--- config.mk ---
export PLATFORM = ihp-sg13g2
export DESIGN_NAME = rsbus_r2d_inserter
export DESIGN_NICKNAME = d
export VERILOG_FILES = /design/src/rtl/rsbus_r2d_inserter.sv
export SDC_FILE = /design/constraint.sdc
export NUM_CORES = 1
export LEC_CHECK = 0
export BUFFER_PORTS_ARGS = -buffer_cell sg13g2_buf_2
export CORE_MARGIN = 35
export CORE_UTILIZATION = 54
export DETAILED_ROUTE_END_ITERATION = 10
export PLACE_DENSITY = 0.91
export SYNTH_ARGS = -nofsm -noshare
export SYNTH_HDL_FRONTEND = slang
export SYNTH_SLANG_ARGS = --single-unit
--- constraint.sdc ---
create_clock -name clk -period 1.9 [get_ports clk]
set_clock_uncertainty 0.1 [all_clocks]
set_input_delay 0.475 -clock clk [delete_from_list [all_inputs] [get_ports clk]]
set_output_delay 0.475 -clock clk [all_outputs]
set_load 0.005 [all_outputs]
--- src/rtl/rsbus_r2d_inserter.sv ---
// RS ring inserter: watches slot headers and overwrites empty slots with complete frames
// from the local TX FIFO, keeping a fixed two-cycle ring latency.
module rsbus_r2d_inserter #(
  parameter int unsigned SLOT_WORDS  = 9,
  parameter int unsigned SHORT_WORDS = 2,
  parameter int unsigned LONG_WORDS  = 9,
  parameter bit          CLR_CTRL    = 1'b1
) (
  input  logic        clk,
  input  logic        rst,
  input  logic        i_sof,
  input  logic [11:0] i_ctrl,
  input  logic [71:0] i_bus,
  output logic        o_sof,
  output logic [11:0] o_ctrl,
  output logic [71:0] o_bus,
  input  logic        frm_i_rdy,
  input  logic        frm_i_len,
  output logic        frm_i_rd,
  input  logic [71:0] frm_i_bus,
  output logic        o_ins,
  output logic        o_err
);

  localparam int unsigned   CW      = $clog2(SLOT_WORDS + 1);
  localparam logic [CW-1:0] SHORT_N = CW'(SHORT_WORDS);
  localparam logic [CW-1:0] LONG_N  = CW'(LONG_WORDS);
  localparam logic [CW-1:0] ONE_N   = CW'(1);

  typedef enum logic [0:0] {IDLE = 1'b0, INSERT = 1'b1} state_e;

  state_e        state_q, state_d;
  logic [CW-1:0] cnt_q, cnt_d;
  logic [CW-1:0] n_q, n_d;
  logic          rd_d;
  logic          slot_free;

  logic          sof_q, rep_q, hdr_q;
  logic [11:0]   ctrl_q;
  logic [71:0]   bus_q;
  logic          o_sof_q, o_ins_q, o_err_q;
  logic [11:0]   o_ctrl_q, ctrl_mux;
  logic [71:0]   o_bus_q, bus_mux;

  // Inserted header is always marked busy and never as a recovery slot.
  function automatic logic [71:0] force_hdr(input logic [71:0] w);
    return {2'b10, w[69:0]};
  endfunction

  assign slot_free = i_sof & ~i_bus[71] & frm_i_rdy & (state_q == IDLE);

  always_comb begin
    state_d = state_q;
    cnt_d   = cnt_q;
    n_d     = n_q;
    rd_d    = 1'b0;
    case (state_q)
      IDLE: begin
        if (slot_free) begin
          rd_d    = 1'b1;
          n_d     = frm_i_len ? LONG_N : SHORT_N;
          cnt_d   = ONE_N;
          state_d = INSERT;
        end else begin
          state_d = IDLE;
        end
      end
      INSERT: begin
        // Leave on the last read so the very next slot header can be claimed.
        if (cnt_q < n_q) begin
          rd_d  = 1'b1;
          cnt_d = cnt_q + ONE_N;
          if (cnt_d == n_q) begin
            state_d = IDLE;
          end else begin
            state_d = INSERT;
          end
        end else begin
          state_d = IDLE;
        end
      end
      default: begin
        state_d = IDLE;
      end
    endcase
  end

  assign frm_i_rd = rd_d & ~rst;

  always_ff @(posedge clk) begin
    if (rst) begin
      state_q <= IDLE;
      cnt_q   <= {CW{1'b0}};
      n_q     <= {CW{1'b0}};
    end else begin
      state_q <= state_d;
      cnt_q   <= cnt_d;
      n_q     <= n_d;
    end
  end

  // FIFO data arrives one cycle after the read, lining up with the registered ring word.
  always_comb begin
    bus_mux  = bus_q;
    ctrl_mux = ctrl_q;
    if (rep_q) begin
      bus_mux  = hdr_q ? force_hdr(frm_i_bus) : frm_i_bus;
      ctrl_mux = CLR_CTRL ? 12'd0 : ctrl_q;
    end else begin
      bus_mux  = bus_q;
      ctrl_mux = ctrl_q;
    end
  end

  always_ff @(posedge clk) begin
    if (rst) begin
      sof_q    <= 1'b0;
      ctrl_q   <= 12'd0;
      bus_q    <= 72'd0;
      rep_q    <= 1'b0;
      hdr_q    <= 1'b0;
      o_sof_q  <= 1'b0;
      o_ctrl_q <= 12'd0;
      o_bus_q  <= 72'd0;
      o_ins_q  <= 1'b0;
      o_err_q  <= 1'b0;
    end else begin
      sof_q    <= i_sof;
      ctrl_q   <= i_ctrl;
      bus_q    <= i_bus;
      rep_q    <= rd_d;
      hdr_q    <= rd_d & (state_q == IDLE);
      o_sof_q  <= sof_q;
      o_ctrl_q <= ctrl_mux;
      o_bus_q  <= bus_mux;
      o_ins_q  <= hdr_q;
      o_err_q  <= i_sof & (state_q == INSERT);
    end
  end

  assign o_sof  = o_sof_q;
  assign o_ctrl = o_ctrl_q;
  assign o_bus  = o_bus_q;
  assign o_ins  = o_ins_q;
  assign o_err  = o_err_q;

endmodule

--- ihp-sg13g2_excerpts/config.mk ---
# From ihp-sg13g2/config.mk (excerpt)
# A value set with ?= is a default, which the design's own settings replace.
export DONT_USE_CELLS += \
sg13g2_lgcp_1 \
sg13g2_sighold \
sg13g2_slgcp_1 \
sg13g2_dfrbp_2
export MIN_ROUTING_LAYER    ?= Metal2
export MAX_ROUTING_LAYER    ?= Metal5
--- ihp-sg13g2_excerpts/tech.lef ---
# From ihp-sg13g2/lef/sg13g2_tech.lef (excerpt)
LAYER Metal1
  TYPE ROUTING ;
  DIRECTION HORIZONTAL ;
  PITCH 0.42 ;
  WIDTH 0.16 ;
END Metal1
LAYER Metal2
  TYPE ROUTING ;
  DIRECTION VERTICAL ;
  PITCH 0.48 ;
  WIDTH 0.20 ;
END Metal2
LAYER Metal3
  TYPE ROUTING ;
  DIRECTION HORIZONTAL ;
  PITCH 0.42 ;
  WIDTH 0.20 ;
END Metal3
LAYER Metal4
  TYPE ROUTING ;
  DIRECTION VERTICAL ;
  PITCH 0.48 ;
  WIDTH 0.20 ;
END Metal4
LAYER Metal5
  TYPE ROUTING ;
  DIRECTION HORIZONTAL ;
  PITCH 0.42 ;
  WIDTH 0.20 ;
END Metal5
# From ihp-sg13g2/lef/sg13g2_stdcell.lef (excerpt)
SITE CoreSite
  CLASS CORE ;
  SIZE 0.48 BY 3.78 ;
END CoreSite
--- ihp-sg13g2_excerpts/setRC.tcl ---
# From ihp-sg13g2/setRC.tcl (excerpt)
# Resistance in kohm and capacitance in pF, per um of wire. Final timing uses extracted values instead.
set_layer_rc -layer Metal2 -resistance 2.53519E-03 -capacitance 1.69121E-04
set_layer_rc -layer Metal3 -resistance 1.54329E-03 -capacitance 1.82832E-04
set_layer_rc -layer Metal4 -resistance 6.31424E-04 -capacitance 1.66454E-04
set_layer_rc -layer Metal5 -resistance 6.84051E-04 -capacitance 8.57431E-05
set_wire_rc -signal -resistance 2.07259E-03 -capacitance 1.73072E-04
set_wire_rc -clock -resistance 2.48603E-03 -capacitance 1.44812E-04
--- ihp-sg13g2_excerpts/cells.lib ---
/* Excerpt of the cell library that the flow read, with its values unchanged. Cells: for some kinds
   of gate, the type with the most instances after synthesis (run 1). Some cells of the worst setup
   path after synthesis (run 1) are included. Delay tables are given for some arcs of that path, cut
   to the rows and columns near its slews and loads. Further tables are examples, with their first
   few index points only. Everything else is left out. */
/* ihp-sg13g2/lib/sg13g2_stdcell_typ_1p20V_25C.lib */
library (sg13g2_stdcell_typ_1p20V_25C) {
  delay_model : table_lookup;
  capacitive_load_unit (1,pf);
  leakage_power_unit : "1pW";
  time_unit : "1ns";
  voltage_unit : "1V";
  nom_temperature : 25;
  nom_voltage : 1.2;
  operating_conditions (sg13g2_stdcell_typ_1p20V_25C) {
    process : 1;
    temperature : 25;
    voltage : 1.2;
  }
  power_lut_template (POWER_7x7ds1) {
    variable_1 : input_transition_time;
    variable_2 : total_output_net_capacitance;
  }
  lu_table_template (TIMING_DELAY_7x7ds1) {
    variable_1 : input_net_transition;
    variable_2 : total_output_net_capacitance;
  }
  power_lut_template (passive_POWER_7x1ds1) {
    variable_1 : input_transition_time;
  }
  cell (sg13g2_a21oi_1) {
    area : 9.072;
    cell_leakage_power : 114.477;
    pin (Y) {
      direction : "output";
      function : "!((A1*A2)+B1)";
      max_capacitance : 0.3;
    }
    pin (A1) {
      direction : "input";
      capacitance : 0.00301392;
    }
    pin (A2) {
      direction : "input";
      capacitance : 0.00304949;
    }
    pin (B1) {
      direction : "input";
      capacitance : 0.00287829;
    }
  }
  cell (sg13g2_buf_1) {
    area : 7.2576;
    pin (X) {
      direction : "output";
      function : "A";
      max_capacitance : 0.3;
      timing () {
        related_pin : "A";
        timing_sense : positive_unate;
        timing_type : combinational;
        cell_rise (TIMING_DELAY_7x7ds1) {
          index_1 ("0.0186, 0.0966, 0.174");
          index_2 ("0.001, 0.0234, 0.039, 0.0648");
          values ( \
            "0.0497009, 0.115315, 0.158891, 0.230819", \
            "0.0829743, 0.149228, 0.192875, 0.26469", \
            "0.103788, 0.170779, 0.214343, 0.286279" \
          );
        }
      }
    }
    pin (A) {
      direction : "input";
      capacitance : 0.00226339;
    }
  }
  cell (sg13g2_dfrbpq_1) {
    area : 48.9888;
    cell_leakage_power : 510.516;
    pin (Q) {
      direction : "output";
      function : "IQ";
      max_capacitance : 0.3;
    }
    pin (CLK) {
      direction : "input";
      capacitance : 0.00276968;
      internal_power () {
        rise_power (passive_POWER_7x1ds1) {
          index_1 ("0.0186, 0.0966");
          values ( \
            "0.0110468, 0.0106605" \
          );
        }
      }
    }
    pin (D) {
      direction : "input";
      capacitance : 0.00141962;
    }
    pin (RESET_B) {
      direction : "input";
      capacitance : 0.00508666;
    }
    ff (IQ,IQN) {
      clear : "RESET_B'";
      clocked_on : "CLK";
      next_state : "D";
    }
  }
  cell (sg13g2_nor2_1) {
    area : 7.2576;
    pin (Y) {
      direction : "output";
      function : "!(A+B)";
      max_capacitance : 0.3;
      timing () {
        related_pin : "A";
        timing_sense : negative_unate;
        timing_type : combinational;
        cell_fall (TIMING_DELAY_7x7ds1) {
          index_1 ("0.0966, 0.174");
          index_2 ("0.001, 0.0234");
          values ( \
            "0.0514367, 0.123247", \
            "0.0665129, 0.158645" \
          );
        }
      }
    }
    pin (A) {
      direction : "input";
      capacitance : 0.00304068;
    }
    pin (B) {
      direction : "input";
      capacitance : 0.00291906;
    }
  }
  cell (sg13g2_nor2b_1) {
    area : 9.072;
    cell_leakage_power : 130.258;
    pin (Y) {
      direction : "output";
      function : "!(A+!B_N)";
      max_capacitance : 0.3;
      internal_power () {
        related_pin : "B_N";
        rise_power (POWER_7x7ds1) {
          index_1 ("0.0186, 0.0966, 0.174");
          index_2 ("0.001, 0.0234");
          values ( \
            "0.00436584, 0.0045332", \
            "0.00426615, 0.00448037", \
            "0.00423278, 0.00442954" \
          );
        }
      }
    }
    pin (A) {
      direction : "input";
      capacitance : 0.00292348;
    }
    pin (B_N) {
      direction : "input";
      capacitance : 0.00226593;
    }
  }
}
## Yosys cells after proc, flatten, opt, wreduce, memory -nomap -nowiden

Cells that the tools add are included.

| operators by class | value |
|---|---|
| reductions and logical operators | 3 |
| order comparisons | 1 |
| shift operators | 0 |
| mux-type cells | 12 |
| $mul | 0 |
| bitwise gates (word level) | 9 |
| div/mod/pow operators | 0 |
| equal/unequal tests | 3 |
| add/sub/neg operators | 1 |

Operators with widths:

| kind | count |
|---|---|
| 2-to-1 mux 72 bit | 2 |
| 2-to-1 mux 4 bit | 3 |
| one-hot mux 4 bit (2 select lines) | 1 |
| bitwise AND 1 bit | 6 |
| adder 4 x 1 -> 4 bit (second input constant) | 1 |
| == test 4 bit | 1 |
| < comparator 4 bit | 1 |
| 2-to-1 mux 1 bit | 4 |
| one-hot mux 1 bit (2 select lines) | 2 |
| AND reduction 2 bit | 2 |
| inverter 1 bit | 3 |
| inequality test 2 x 1 -> 1 bit (second input constant) | 1 |
| inequality test 2 bit (second input constant) | 1 |
| OR reduction 2 bit | 1 |

| word-level totals | value |
|---|---|
| memory bits (read-only) | 0 |
| bits in writable memories | 0 |
| latch bits | 0 |
| register bits | 183 |
| memories | 0 |

## Logic depth before layout (Yosys ltp)

Gate-level depths: netlist (run 1).

| depth | value |
|---|---|
| depth after elaboration | 7 |
| gate-level depth with buffers | 6 |

## Worst setup path before layout (run 1)

Ideal clock, no wire load.

| path | value |
|---|---|
| path kind | in2out |
| start point | input port rst |
| end point | output port frm_i_rd |
| setup slack | 0.360 ns |
| arrival | 0.965 ns |
| path buffers | 3 |
| cell stages on the path | 4 |
| required time | 1.325 ns |
| path through | buf_1 buf_1 buf_1 nor2_1 |

| on the way | value |
|---|---|
| cells in the longest elaborated chain, start to end | 2 |

RTL lines:

| element | line | RTL |
|---|---|---|
| start: declaration | 10 | `input logic rst,` |
| inverter 1 bit | 88 | `assign frm_i_rd = rd_d & ~rst;` |
| bitwise AND 1 bit | 88 |  |
| end: declaration | 19 | `output logic frm_i_rd,` |

No other way between the ends.

## Final worst setup path (run 1)

| path | value |
|---|---|
| start point | register n_q[1] |
| end point | output port frm_i_rd |

| on the way | value |
|---|---|
| cells in the longest elaborated chain, start to end | 4 |

RTL lines:

| element | line | RTL |
|---|---|---|
| start: declaration | 34 | `logic [CW-1:0] n_q, n_d;` |
| start signal: assignment | 94 | `n_q <= {CW{1'b0}};` |
| start signal: assignment | 98 | `n_q <= n_d;` |
| < comparator 4 bit | 70 | `if (cnt_q < n_q) begin` |
| 2-to-1 mux 1 bit | 70 |  |
| one-hot mux 1 bit (2 select lines) | 57 | `case (state_q)` |
| bitwise AND 1 bit | 88 |  |

No other way between the ends.

## Use of the excerpt's cells after synthesis (run 1)

Cells by type:

| cell type | count | area (µm²) |
|---|---|---|
| dfrbpq_1 | 181 | 8867.0 |
| nor2b_1 | 88 | 798.3 |
| a21oi_1 | 77 | 698.5 |
| buf_1 | 36 | 261.3 |
| nor2_1 | 15 | 108.9 |
| types not in the excerpt (19) | 199 | 1749.0 |
| all cells | 596 | 12483.0 |

## Worst setup path after synthesis (run 1), arc by arc

Ideal clock, no wire load.

| start of the path | value |
|---|---|
| path kind | in2out |
| input arrival | 0.4750 ns |

Arcs:

| cell type | pins | edges | slew at the input (ns) | load capacitance (pF) | arc delay (ns) | output arrival (ns) |
|---|---|---|---|---|---|---|
| buf_1 | A to X | rise to rise | 0.0000 | 0.0213 | 0.1012 | 0.5762 |
| buf_1 | A to X | rise to rise | 0.0953 | 0.0229 | 0.1472 | 0.7234 |
| buf_1 | A to X | rise to rise | 0.1022 | 0.0300 | 0.1693 | 0.8927 |
| nor2_1 | A to Y | rise to fall | 0.1306 | 0.0050 | 0.0725 | 0.9652 |

| at the end point | value |
|---|---|
| arrival | 0.9652 ns |
| required time | 1.3250 ns |
| setup slack | 0.3598 ns |

==> impl_metrics.prom, run 1 <==
# TYPE chip_impl_metric gauge
chip_impl_metric{name="max-clock-path-buffers",unit=""} 3
chip_impl_metric{name="dp.final_hpwl",unit="um"} 24700
chip_impl_metric{name="synth_warnings",unit=""} 1
chip_impl_metric{name="ant_nets",unit=""} 0
chip_impl_metric{name="power_frac_clock",unit="%"} 38.8
chip_impl_info{name="grt_setup_unrepaired",value="false"} 1
chip_impl_metric{name="leakagePower",unit="uW"} 0.430
chip_impl_info{name="cpLargestDelayFamily",value="compound AO/OA/AOI/OAI gates"} 1
chip_impl_metric{name="routed_wire_length_per_instance",unit="um"} 28.9
chip_impl_metric{name="irDropWorstVdd",unit="mV"} 12.3
chip_impl_metric{name="post-route-min-period",unit="ps"} 1830
chip_impl_metric{name="track_usage",unit="%"} 8.41
chip_impl_metric{name="finalHoldViolCount",unit=""} 0
chip_impl_info{name="worstSetupPathType",value="flip-flop to output pin"} 1
chip_impl_info{name="violations_in_the_final_reports",value="fanout limit"} 1
chip_impl_metric{name="finalNetCount",unit=""} 1264
chip_impl_metric{name="flip_flop_and_latch_count_after_synthesis",unit=""} 181
chip_impl_metric{name="layoutNonFillerInstCount",unit=""} 1112
chip_impl_info{name="cell_chain_critical_path",value="nor2b_2 > a21o_1 > a221oi_1 > nor2_1 > buf_2"} 1
chip_impl_info{name="end_kind",value="output pin"} 1
chip_impl_metric{name="metal2_length",unit="um"} 19000
chip_impl_metric{name="cts.sink_count",unit=""} 181
chip_impl_metric{name="sequentialPowerShare",unit="%"} 56.5
chip_impl_metric{name="timing.final.max_slew_violations",unit=""} 0
chip_impl_metric{name="route.detailed.drc",unit=""} 0
chip_impl_metric{name="synth_cell_type_count",unit=""} 24
chip_impl_metric{name="actual_transition_at_the_worst_max_transition_pin",unit="ps"} 312
chip_impl_metric{name="metal4_routed_length",unit="um"} 1060
chip_impl_metric{name="power.combinational.fraction",unit="%"} 4.7
chip_impl_metric{name="drive_gt1_share",unit="%"} 27.7
chip_impl_metric{name="grt_antenna_before_repair",unit=""} 0
chip_impl_metric{name="top_area_cell_type_share_of_the_netlist_area",unit="%"} 71.0
chip_impl_metric{name="final_routed_wirelength",unit="um"} 32100
chip_impl_metric{name="flow.area_growth_from_synthesis",unit="%"} 42.5
chip_impl_metric{name="cp.buffers_inverters",unit=""} 1
chip_impl_info{name="clock_tree_from_tritoncts",value="done"} 1
chip_impl_metric{name="tap_cells",unit=""} 0
chip_impl_info{name="status",value="finished, violations left"} 1
chip_impl_metric{name="fp.dieH",unit="um"} 222
chip_impl_metric{name="core_area",unit="um2"} 22400
chip_impl_metric{name="io_pins",unit=""} 249
chip_impl_metric{name="floorplan.die_area",unit="um2"} 49300
chip_impl_metric{name="initial_core_util",unit="%"} 55.8
chip_impl_metric{name="numPortBuffers",unit=""} 248
chip_impl_metric{name="average_vias_per_placed_instance",unit=""} 4.88
chip_impl_metric{name="share_of_synthesized_area_occupied_by_flip_flops_and_latches",unit="%"} 71.0
chip_impl_info{name="hold_path.class",value="primary input to flip-flop"} 1
chip_impl_metric{name="power.density",unit="nW/um2"} 535
chip_impl_metric{name="timing.fmax",unit="GHz"} 0.547
chip_impl_metric{name="gr-total-overflow",unit=""} 0
chip_impl_metric{name="finalHoldWorstSlack",unit="ps"} 151
chip_impl_metric{name="number_of_cell_rows",unit=""} 39
chip_impl_metric{name="synthCells",unit=""} 596
chip_impl_metric{name="timing.final.crit_share",unit="%"} 96.3
chip_impl_metric{name="grt_start_max_net_pins",unit=""} 17
chip_impl_info{name="worst_setup_path_start_kind",value="flip-flop"} 1
chip_impl_metric{name="worst_skew_pair.late_latency",unit="ps"} 370
chip_impl_metric{name="worst-endpoint-required",unit="ps"} 1320
chip_impl_metric{name="critical_path_arrival",unit="ps"} 1250
chip_impl_info{name="crit_slowest_cell",value="dfrbpq_1"} 1
chip_impl_metric{name="setup_tns",unit="ps"} 0
chip_impl_metric{name="first_pass_grt_wire_length",unit="um"} 44200
chip_impl_metric{name="timing.max_cap.violations",unit=""} 0
chip_impl_metric{name="number_of_detailed_routing_iterations_run_before_antenna_repair",unit=""} 5
chip_impl_metric{name="cts_max_level",unit=""} 5
chip_impl_metric{name="antenna_diode_instance_count",unit=""} 0
chip_impl_metric{name="power.share.switching",unit="%"} 15.0
chip_impl_metric{name="first_global_vias",unit=""} 5392
chip_impl_metric{name="gp_congestion",unit=""} 0.576
chip_impl_metric{name="detailroute.wirelength.metal3",unit="um"} 12100
chip_impl_metric{name="netlist_area",unit="um2"} 12500
chip_impl_info{name="largest_cells_by_area_after_synthesis",value="dfrbpq_1 71%, nor2b_1 6.4%, a21oi_1 5.6%, nand2b_1 5.4%, nand2_1 4.4%"} 1
chip_impl_metric{name="syn_area_cell",unit="um2"} 20.9
chip_impl_metric{name="die-width",unit="um"} 222
chip_impl_info{name="synth_top_area_cell",value="dfrbpq_1"} 1
chip_impl_metric{name="layout.core_utilization",unit="%"} 79.5
chip_impl_metric{name="hold_fix_buffer_count_after_cts",unit=""} 0
chip_impl_metric{name="cts_buffers",unit=""} 49
chip_impl_metric{name="crit_fanout",unit=""} 6
chip_impl_metric{name="cell_internal_pwr",unit="uW"} 8090
chip_impl_metric{name="vias",unit=""} 5424
chip_impl_metric{name="path_clk_slew",unit="ps"} 30
chip_impl_metric{name="maxSlewHeadroom",unit="%"} 87.6
chip_impl_info{name="clock-root-buffer",value="buf_8"} 1
chip_impl_metric{name="drv_fanout",unit=""} 1
chip_impl_metric{name="placedCellCount",unit=""} 1051
chip_impl_metric{name="timing.critical_path.slowest_cell_delay",unit="ps"} 230
chip_impl_metric{name="drt_iter0_drc",unit=""} 308
chip_impl_metric{name="p_switching",unit="uW"} 1430
chip_impl_metric{name="setup_violations",unit=""} 0
[area by class of cell]
cell class	instances	area [um2]
Sequential cell	181	8870
Multi-Input combinational cell	368	3240
Tie cell	181	1310
Fill cell	834	4580
Inverter	7	38.1
Clock buffer	49	1500
Clock inverter	11	59.9
Timing Repair Buffer	315	2770
[power by group through the flow]
stage / sequential [uW] / clock [uW] / combinational [uW]
3_3_place_gp: 5410 / 0 / 414
6_report: 5380 / 3690 / 446
4_1_cts: 5380 / 3740 / 438
2_1_floorplan: 5410 / 0 / 192
3_5_place_dp: 5420 / 0 / 427
5_1_grt: 5380 / 3890 / 493
[cell usage after synthesis]
library cell,n
buf_8,1
nand2b_1,74
nor2_1,15
a22oi_1,2
tiehi,1
nor3_1,4
and4_1,2
nor2b_1,88
a21oi_1,77
nand4_1,2
a21o_1,1
dfrbpq_1,181
buf_1,36
nand3_1,2
and2_1,14
nand3b_1,2
mux2_1,1
inv_1,7
nand2_1,76
o21ai_1,4
a221oi_1,3
buf_16,1
nor2b_2,1
buf_2,1
[metal layers]
layer / share of wire [%] / vias to the layer above / GRT usage [%]
Metal3: 38 / 154 / 11.4
Metal2: 59 / 2379 / 23.3
Metal5: 0 / - / 0
Metal4: 3.3 / 0 / 0.274
Metal1: - / 2891 / -
[flip-flops by register name (all words and copies together) (netlist names), 2 cells and up]
register / count
o_ctrl: 12
n_q: 2
cnt_q: 4
ctrl_q: 12
bus_q: 72
o_bus: 72
[worst paths after layout]
kind                            depth (start not counted)  slack [ps]            startpoint                    end
worst min-delay path                                    2         150             i_bus[50]   bus_q[50]$_SDFF_PP0_
worst min register to register                          1         150  ctrl_q[6]$_SDFF_PP0_   o_ctrl[6]$_SDFF_PP0_
worst max register to register                          6         610   n_q[1]$_SDFFE_PP0P_  cnt_q[2]$_SDFFE_PP0P_
worst max-delay path                                    5          70   n_q[1]$_SDFFE_PP0P_               frm_i_rd
[timing repair]
item / CTS / global route
endpoints found under the setup margin: 1 / 1
pin swaps: 1 / 1
resized for setup: 0 / 2
setup buffers: 1 / 0
[through the flow]
stage	setup WS [ps]	total power, uW	instance area (um2)
2_1_floorplan	360	5600	13800
3_3_place_gp	273	5820	16200
3_5_place_dp	270	5840	16200
4_1_cts	31.1	9550	17800
5_1_grt	4.71	9760	17800
6_report	70.4	9520	17800
[kinds of logic (layout without fill, tap and decap cells)]
family | after synthesis | count (layout) | share of synthesized area (%)
other cells | 1 | 181 | 0.0581
buf+inv | 46 | 382 | 3.02
flops | 181 | 181 | 71.0
mux | 1 | 1 | 0.145
compound gates | 87 | 87 | 6.51
simple gates | 280 | 280 | 19.2
[placed cells by master, fill, tap and decap left out, types with 3 or more instances in the layout]
master,n
buf_2,255
a21oi_1,77
buf_16,16
nor2_1,15
buf_8,34
nor2b_1,87
tiehi,181
nand2b_1,74
nor3_1,4
o21ai_1,4
inv_1,18
buf_1,59
a221oi_1,3
and2_1,14
nand2_1,76
dfrbpq_1,180
No activity file was read; power rests on OpenSTA's default activity.
==> inputs of run 2 (changes only) <==
--- a/config.mk
+++ b/config.mk
@@ -9,7 +9,7 @@
 export CORE_MARGIN = 35
 export CORE_UTILIZATION = 54
 export DETAILED_ROUTE_END_ITERATION = 10
-export PLACE_DENSITY = 0.91
+export PLACE_DENSITY_LB_ADDON = 0.08
 export SYNTH_ARGS = -nofsm -noshare
 export SYNTH_HDL_FRONTEND = slang
 export SYNTH_SLANG_ARGS = --single-unit
==> impl_metrics.prom, run 2 (synthesis gave the netlist of run 1 again) <==
# TYPE chip_impl_metric gauge
chip_impl_metric{name="average_vias_per_placed_instance",unit=""} 4.50
chip_impl_info{name="grt_most_used_layer",value="Metal2"} 1
chip_impl_metric{name="drv_fanout",unit=""} 1
chip_impl_metric{name="power.share.switching",unit="%"} 14.8
chip_impl_metric{name="placedCellCount",unit=""} 1038
chip_impl_metric{name="route.detailed.drc",unit=""} 0
chip_impl_metric{name="p_switching",unit="uW"} 1400
chip_impl_metric{name="cell_internal_pwr",unit="uW"} 8080
chip_impl_metric{name="power_frac_clock",unit="%"} 38.9
chip_impl_metric{name="finished_layout_cell_area",unit="um2"} 17700
chip_impl_metric{name="finalHoldViolCount",unit=""} 0
chip_impl_metric{name="critical_path_arrival",unit="ps"} 1220
chip_impl_metric{name="setup_tns",unit="ps"} 0
chip_impl_metric{name="post-route-min-period",unit="ps"} 1790
chip_impl_metric{name="io_pins",unit=""} 249
chip_impl_metric{name="path_clk_slew",unit="ps"} 30
chip_impl_info{name="hold_path.class",value="flip-flop to flip-flop"} 1
chip_impl_metric{name="finalHoldWorstSlack",unit="ps"} 148
chip_impl_metric{name="worst-endpoint-required",unit="ps"} 1320
chip_impl_info{name="most_frequent_standard_cell_in_the_layout_excluding_fill_and_tap_cells",value="buf_2"} 1
chip_impl_metric{name="hold_path_depth",unit=""} 1
chip_impl_metric{name="irDropWorstVdd",unit="mV"} 6.43
chip_impl_metric{name="grt_antenna_before_repair",unit=""} 0
chip_impl_metric{name="final_routed_wirelength",unit="um"} 28300
chip_impl_metric{name="floorplan.die_area",unit="um2"} 49300
chip_impl_metric{name="grt_use_metal3",unit="%"} 11.3
chip_impl_metric{name="setup.reg_to_reg.worst_slack",unit="ps"} 610
chip_impl_metric{name="leakagePower",unit="uW"} 0.421
chip_impl_metric{name="first_global_vias",unit=""} 5068
chip_impl_metric{name="maxSlewHeadroom",unit="%"} 87.0
chip_impl_metric{name="actual_transition_at_the_worst_max_transition_pin",unit="ps"} 325
chip_impl_metric{name="cts_buffers",unit=""} 49
chip_impl_metric{name="ant_nets",unit=""} 0
chip_impl_metric{name="timing.final.max_slew_violations",unit=""} 0
chip_impl_metric{name="timing.final.crit_share",unit="%"} 94.3
chip_impl_metric{name="timing.max_cap.violations",unit=""} 0
chip_impl_metric{name="hold_fix_buffer_count_after_cts",unit=""} 0
chip_impl_metric{name="drive_gt1_share",unit="%"} 27.2
chip_impl_metric{name="cts.sink_count",unit=""} 181
chip_impl_metric{name="vias",unit=""} 4949
chip_impl_metric{name="die-width",unit="um"} 222
chip_impl_metric{name="finalNetCount",unit=""} 1251
chip_impl_info{name="grt_setup_unrepaired",value="false"} 1
chip_impl_info{name="end_kind",value="output pin"} 1
chip_impl_info{name="clock-root-buffer",value="buf_8"} 1
chip_impl_metric{name="flow.area_growth_from_synthesis",unit="%"} 41.5
chip_impl_info{name="violations_in_the_final_reports",value="fanout limit"} 1
chip_impl_metric{name="crit_fanout",unit=""} 8
chip_impl_metric{name="layoutNonFillerInstCount",unit=""} 1099
chip_impl_info{name="hold_end",value="o_ctrl[6]$_SDFF_PP0_"} 1
chip_impl_info{name="critical_path.reg2reg.endpoint",value="cnt_q[2]$_SDFFE_PP0P_"} 1
chip_impl_metric{name="fp.dieH",unit="um"} 222
chip_impl_metric{name="track_usage",unit="%"} 7.50
chip_impl_metric{name="power.combinational.fraction",unit="%"} 4.4
chip_impl_metric{name="cts_max_level",unit=""} 5
chip_impl_info{name="worstSetupPathType",value="flip-flop to output pin"} 1
chip_impl_metric{name="timing.fmax",unit="GHz"} 0.558
chip_impl_metric{name="number_of_detailed_routing_iterations_run_before_antenna_repair",unit=""} 4
chip_impl_metric{name="numPortBuffers",unit=""} 248
chip_impl_metric{name="core_area",unit="um2"} 22400
chip_impl_metric{name="antenna_diode_instance_count",unit=""} 0
chip_impl_metric{name="postPlaceCellArea",unit="um2"} 16100
chip_impl_metric{name="tap_cells",unit=""} 0
chip_impl_metric{name="dp.final_hpwl",unit="um"} 23100
chip_impl_metric{name="grt_start_max_net_pins",unit=""} 17
chip_impl_metric{name="drt_iter0_drc",unit=""} 234
chip_impl_info{name="clock_tree_from_tritoncts",value="done"} 1
chip_impl_metric{name="grt.metal2_usage",unit="%"} 19.5
chip_impl_info{name="r2r_start",value="cnt_q[1]$_SDFFE_PP0P_"} 1
chip_impl_metric{name="layout.core_utilization",unit="%"} 79.0
chip_impl_info{name="worst_setup_path_start_kind",value="flip-flop"} 1
chip_impl_metric{name="routed_wire_length_per_instance",unit="um"} 25.8
chip_impl_metric{name="first_pass_grt_wire_length",unit="um"} 39300
chip_impl_metric{name="worst_skew_pair.late_latency",unit="ps"} 370
chip_impl_info{name="hold_start",value="ctrl_q[6]$_SDFF_PP0_"} 1
chip_impl_metric{name="max-clock-path-buffers",unit=""} 3
chip_impl_metric{name="gr-total-overflow",unit=""} 0
chip_impl_metric{name="setup_violations",unit=""} 0
chip_impl_metric{name="grtUsagemetal4",unit="%"} 0.124
chip_impl_metric{name="gp_congestion",unit=""} 0.583
chip_impl_info{name="top_library_cells_by_usage_in_the_layout_fill_and_taps_aside",value="248 x buf_2, 181 x dfrbpq_1, 181 x tiehi"} 1
chip_impl_metric{name="initial_core_util",unit="%"} 55.8
chip_impl_info{name="status",value="finished, violations left"} 1
chip_impl_metric{name="number_of_cell_rows",unit=""} 39
chip_impl_metric{name="timing.reg2reg.worst_path_depth",unit=""} 6
chip_impl_metric{name="sequentialPowerShare",unit="%"} 56.7
chip_impl_metric{name="power.density",unit="nW/um2"} 537
## run 2: power groups by stage
stage / logic [uW] / registers, uW / clock network [uW]
2_1_floorplan: 192 / 5410 / 0
3_3_place_gp: 408 / 5410 / 0
3_5_place_dp: 414 / 5410 / 0
4_1_cts: 419 / 5370 / 3720
5_1_grt: 471 / 5380 / 3890
6_report: 421 / 5370 / 3690
## run 2: stage by stage
| stage | worst slack (ps) | power, uW |
|---|---|---|
| 6_report | 108 | 9480 |
| 5_1_grt | 1.25 | 9740 |
| 4_1_cts | 50.5 | 9520 |
| 3_5_place_dp | 253 | 5830 |
| 3_3_place_gp | 265 | 5820 |
| 2_1_floorplan | 360 | 5600 |
## run 2: cell type report
cell class / count / area, um2
Clock inverter: 11 / 59.9
Sequential cell: 181 / 8870
Multi-Input combinational cell: 368 / 3240
Clock buffer: 49 / 1500
Fill cell: 913 / 4700
Inverter: 7 / 38.1
Timing Repair Buffer: 302 / 2640
Tie cell: 181 / 1310
## run 2: critical path: stages (launching register included)
cell      delay [ps]
dfrbpq_1         250
nor2b_2          140
o21ai_1          100
a221oi_1         200
nor2_1            60
buf_2            100
## run 2: how the worst max path moves through the flow
stage | start | slack, ps | endpoint | depth (start not counted)
6_report | cnt_q[1]$_SDFFE_PP0P_ | 110 | frm_i_rd | 5
5_1_grt | n_q[1]$_SDFFE_PP0P_ | 1 | frm_i_rd | 5
4_1_cts | n_q[1]$_SDFFE_PP0P_ | 50 | frm_i_rd | 5
3_5_place_dp | i_bus[71] | 250 | frm_i_rd | 6
3_3_place_gp | i_bus[71] | 270 | frm_i_rd | 6
2_1_floorplan | rst | 360 | frm_i_rd | 4
## run 2: what timing repair did
action / in CTS / in global routing
resized for setup: 0 / 1
setup buffers: 1 / 0
setup endpoints to repair: 1 / 1
pin swaps: 1 / 0
## run 2: routing by layer
layer | wire (um) | part of all wire (%)
Metal2 | 16400 | 58
Metal3 | 11600 | 41
Metal4 | 359 | 1.3
Metal5 | 13 | 0.046
==> inputs of run 3 (changes only) <==
--- a/config.mk
+++ b/config.mk
@@ -5,10 +5,10 @@
 export SDC_FILE = /design/constraint.sdc
 export NUM_CORES = 1
 export LEC_CHECK = 0
-export BUFFER_PORTS_ARGS = -buffer_cell sg13g2_buf_2
 export CORE_MARGIN = 35
-export CORE_UTILIZATION = 54
+export CORE_UTILIZATION = 65
 export DETAILED_ROUTE_END_ITERATION = 10
+export DONT_BUFFER_PORTS = 1
 export PLACE_DENSITY_LB_ADDON = 0.08
 export SYNTH_ARGS = -nofsm -noshare
 export SYNTH_HDL_FRONTEND = slang
==> impl_metrics.prom, run 3 (synthesis gave the netlist of run 1 again) <==
# TYPE chip_impl_metric gauge
chip_impl_metric{name="worst_skew_pair.late_latency",unit="ps"} 430
chip_impl_info{name="violations_in_the_final_reports",value="fanout limit"} 1
chip_impl_metric{name="power.density",unit="nW/um2"} 513
chip_impl_metric{name="crit_fanout",unit=""} 6
chip_impl_metric{name="sequentialPowerShare",unit="%"} 68.6
chip_impl_metric{name="timing.critical_path.slowest_cell_delay",unit="ps"} 250
chip_impl_metric{name="p_switching",unit="uW"} 1110
chip_impl_metric{name="die-width",unit="um"} 209
chip_impl_metric{name="first_pass_grt_wire_length",unit="um"} 35500
chip_impl_metric{name="post-route-min-period",unit="ps"} 1800
chip_impl_metric{name="finalHoldViolCount",unit=""} 0
chip_impl_info{name="cpLargestDelayFamily",value="simple AND/OR/NAND/NOR gates"} 1
chip_impl_metric{name="drive_gt1_share",unit="%"} 5.88
chip_impl_metric{name="cts.sink_count",unit=""} 181
chip_impl_metric{name="gr-total-overflow",unit=""} 0
chip_impl_metric{name="first_global_vias",unit=""} 4159
chip_impl_metric{name="floorplan.die_area",unit="um2"} 43500
chip_impl_info{name="worst_setup_path_start_kind",value="flip-flop"} 1
chip_impl_info{name="cell_chain_critical_path",value="nor2b_2 > a21o_1 > a221oi_1 > nor2_1"} 1
chip_impl_info{name="clock-root-buffer",value="buf_4"} 1
chip_impl_metric{name="cts_max_level",unit=""} 5
chip_impl_metric{name="gp_congestion",unit=""} 0.604
chip_impl_metric{name="track_usage",unit="%"} 7.81
chip_impl_metric{name="max-clock-path-buffers",unit=""} 3
chip_impl_metric{name="drt_iter0_drc",unit=""} 368
chip_impl_metric{name="worst-endpoint-required",unit="ps"} 1320
chip_impl_metric{name="tap_cells",unit=""} 0
chip_impl_metric{name="number_of_cell_rows",unit=""} 35
chip_impl_metric{name="power.share.switching",unit="%"} 14.2
chip_impl_info{name="hold_path.class",value="primary input to flip-flop"} 1
chip_impl_metric{name="drv_fanout",unit=""} 1
chip_impl_metric{name="critical_path_arrival",unit="ps"} 1230
chip_impl_info{name="top_library_cells_by_usage_in_the_layout_fill_and_taps_aside",value="181 x dfrbpq_1, 181 x tiehi, 87 x nor2b_1"} 1
chip_impl_metric{name="io_pins",unit=""} 249
chip_impl_metric{name="final_routed_wirelength",unit="um"} 27900
chip_impl_info{name="status",value="finished, violations left"} 1
chip_impl_metric{name="leakagePower",unit="uW"} 0.298
chip_impl_metric{name="routed_wire_length_per_instance",unit="um"} 32.1
chip_impl_metric{name="number_of_detailed_routing_iterations_run_before_antenna_repair",unit=""} 4
chip_impl_metric{name="numPortBuffers",unit=""} 0
chip_impl_info{name="end_kind",value="output pin"} 1
chip_impl_metric{name="finalNetCount",unit=""} 1020
chip_impl_metric{name="cts_buffers",unit=""} 49
chip_impl_metric{name="timing.max_cap.violations",unit=""} 0
chip_impl_metric{name="ant_nets",unit=""} 0
chip_impl_metric{name="average_vias_per_placed_instance",unit=""} 5.16
chip_impl_metric{name="layoutNonFillerInstCount",unit=""} 868
chip_impl_metric{name="actual_transition_at_the_worst_max_transition_pin",unit="ps"} 309
chip_impl_info{name="worstSetupPathType",value="flip-flop to output pin"} 1
chip_impl_metric{name="path_clk_slew",unit="ps"} 40
chip_impl_metric{name="dp.final_hpwl",unit="um"} 21600
chip_impl_metric{name="power.total",unit="uW"} 7850
chip_impl_metric{name="layout.core_utilization",unit="%"} 83.6
chip_impl_metric{name="timing.final.crit_share",unit="%"} 94.8
chip_impl_info{name="clock_tree_from_tritoncts",value="done"} 1
chip_impl_metric{name="power_frac_clock",unit="%"} 28.1
chip_impl_metric{name="timing.final.max_slew_violations",unit=""} 0
chip_impl_metric{name="grt_start_max_net_pins",unit=""} 172
chip_impl_metric{name="initial_core_util",unit="%"} 68.3
chip_impl_metric{name="grt_antenna_before_repair",unit=""} 0
chip_impl_metric{name="fp.dieH",unit="um"} 209
chip_impl_metric{name="maxSlewHeadroom",unit="%"} 87.7
chip_impl_metric{name="route.detailed.drc",unit=""} 0
chip_impl_metric{name="cell_internal_pwr",unit="uW"} 6740
chip_impl_metric{name="vias",unit=""} 4483
chip_impl_metric{name="timing.fmax",unit="GHz"} 0.555
chip_impl_metric{name="core_area",unit="um2"} 18300
chip_impl_metric{name="antenna_diode_instance_count",unit=""} 0
chip_impl_metric{name="irDropWorstVdd",unit="mV"} 9.27
chip_impl_metric{name="filler_cell_count_in_the_final_layout",unit=""} 593
chip_impl_metric{name="power.combinational.fraction",unit="%"} 3.3
chip_impl_info{name="crit_slowest_cell",value="dfrbpq_1"} 1
chip_impl_metric{name="placedCellCount",unit=""} 762
chip_impl_metric{name="flow.area_growth_from_synthesis",unit="%"} 22.5
chip_impl_metric{name="cp.buffers_inverters",unit=""} 0
chip_impl_metric{name="setup_violations",unit=""} 0
[run 3: power by group through the flow]
stage	Sequential [uW]	Combinational, uW	Clock (uW)
2_1_floorplan	5410	192	0
3_3_place_gp	5440	180	0
3_5_place_dp	5450	187	0
4_1_cts	5390	190	2240
5_1_grt	5390	289	2390
6_report	5380	261	2210
[run 3: worst paths after layout]
check / start / endpoint / slack [ps] / cells after the start
worst max-delay path: n_q[1]$_SDFFE_PP0P_ / frm_i_rd / 100 / 4
worst min-delay path: rst / o_bus[38]$_SDFF_PP0_ / 20 / 1
worst max register to register: cnt_q[1]$_SDFFE_PP0P_ / cnt_q[2]$_SDFFE_PP0P_ / 660 / 6
worst min register to register: ctrl_q[5]$_SDFF_PP0_ / o_ctrl[5]$_SDFF_PP0_ / 160 / 1
[run 3: what timing repair did]
| item | 4_1_cts | 5_1_grt |
|---|---|---|
| setup buffers | 1 | 0 |
| gates resized for setup | 1 | 0 |
| hold buffers | 0 | 45 |
| setup endpoints to repair | 1 | 0 |
| endpoints found under the hold margin | 0 | 45 |
[run 3: stage by stage]
stage                     worst slack, ps  hold slack, ps  cell area [um2]  setup TNS [ps]
after global routing               -0.409           -1.07            15300          -0.409
after global placement                408             144            13600               0
after floorplan                       360             144            13800               0
final                                99.2            20.8            15300               0
after CTS                            74.0            14.0            14600               0
after detailed placement              377             150            13600               0
[run 3: area by class of cell]
cell class                 count  area [um2]  area share [%]
sequential                   181        8870            58.0
timing repair buffer          71         924            6.04
inverter                       7        38.1           0.249
multi-input combinational    368        3240            21.2
tie                          181        1310            8.59
clock inverter                11        59.9           0.392
clock buffer                  49         856            5.60
[run 3: metal layers]
metal   vias up  share of wire (%)  routed length, um  global-route usage, %
Metal1     2400                  -                  -                      -
Metal2     1973                 57              16000                   20.8
Metal4        0                1.9                518                      0
Metal5        -                  0                  0                      0
Metal3      110                 41              11400                   11.5
[run 3: worst reg2reg max path, stage by stage (launching register included)]
cell	delay, ps
dfrbpq_1	250
nor2b_2	140
o21ai_1	110
a221oi_1	190
buf_1	140
nor2_1	40
a221oi_1	130
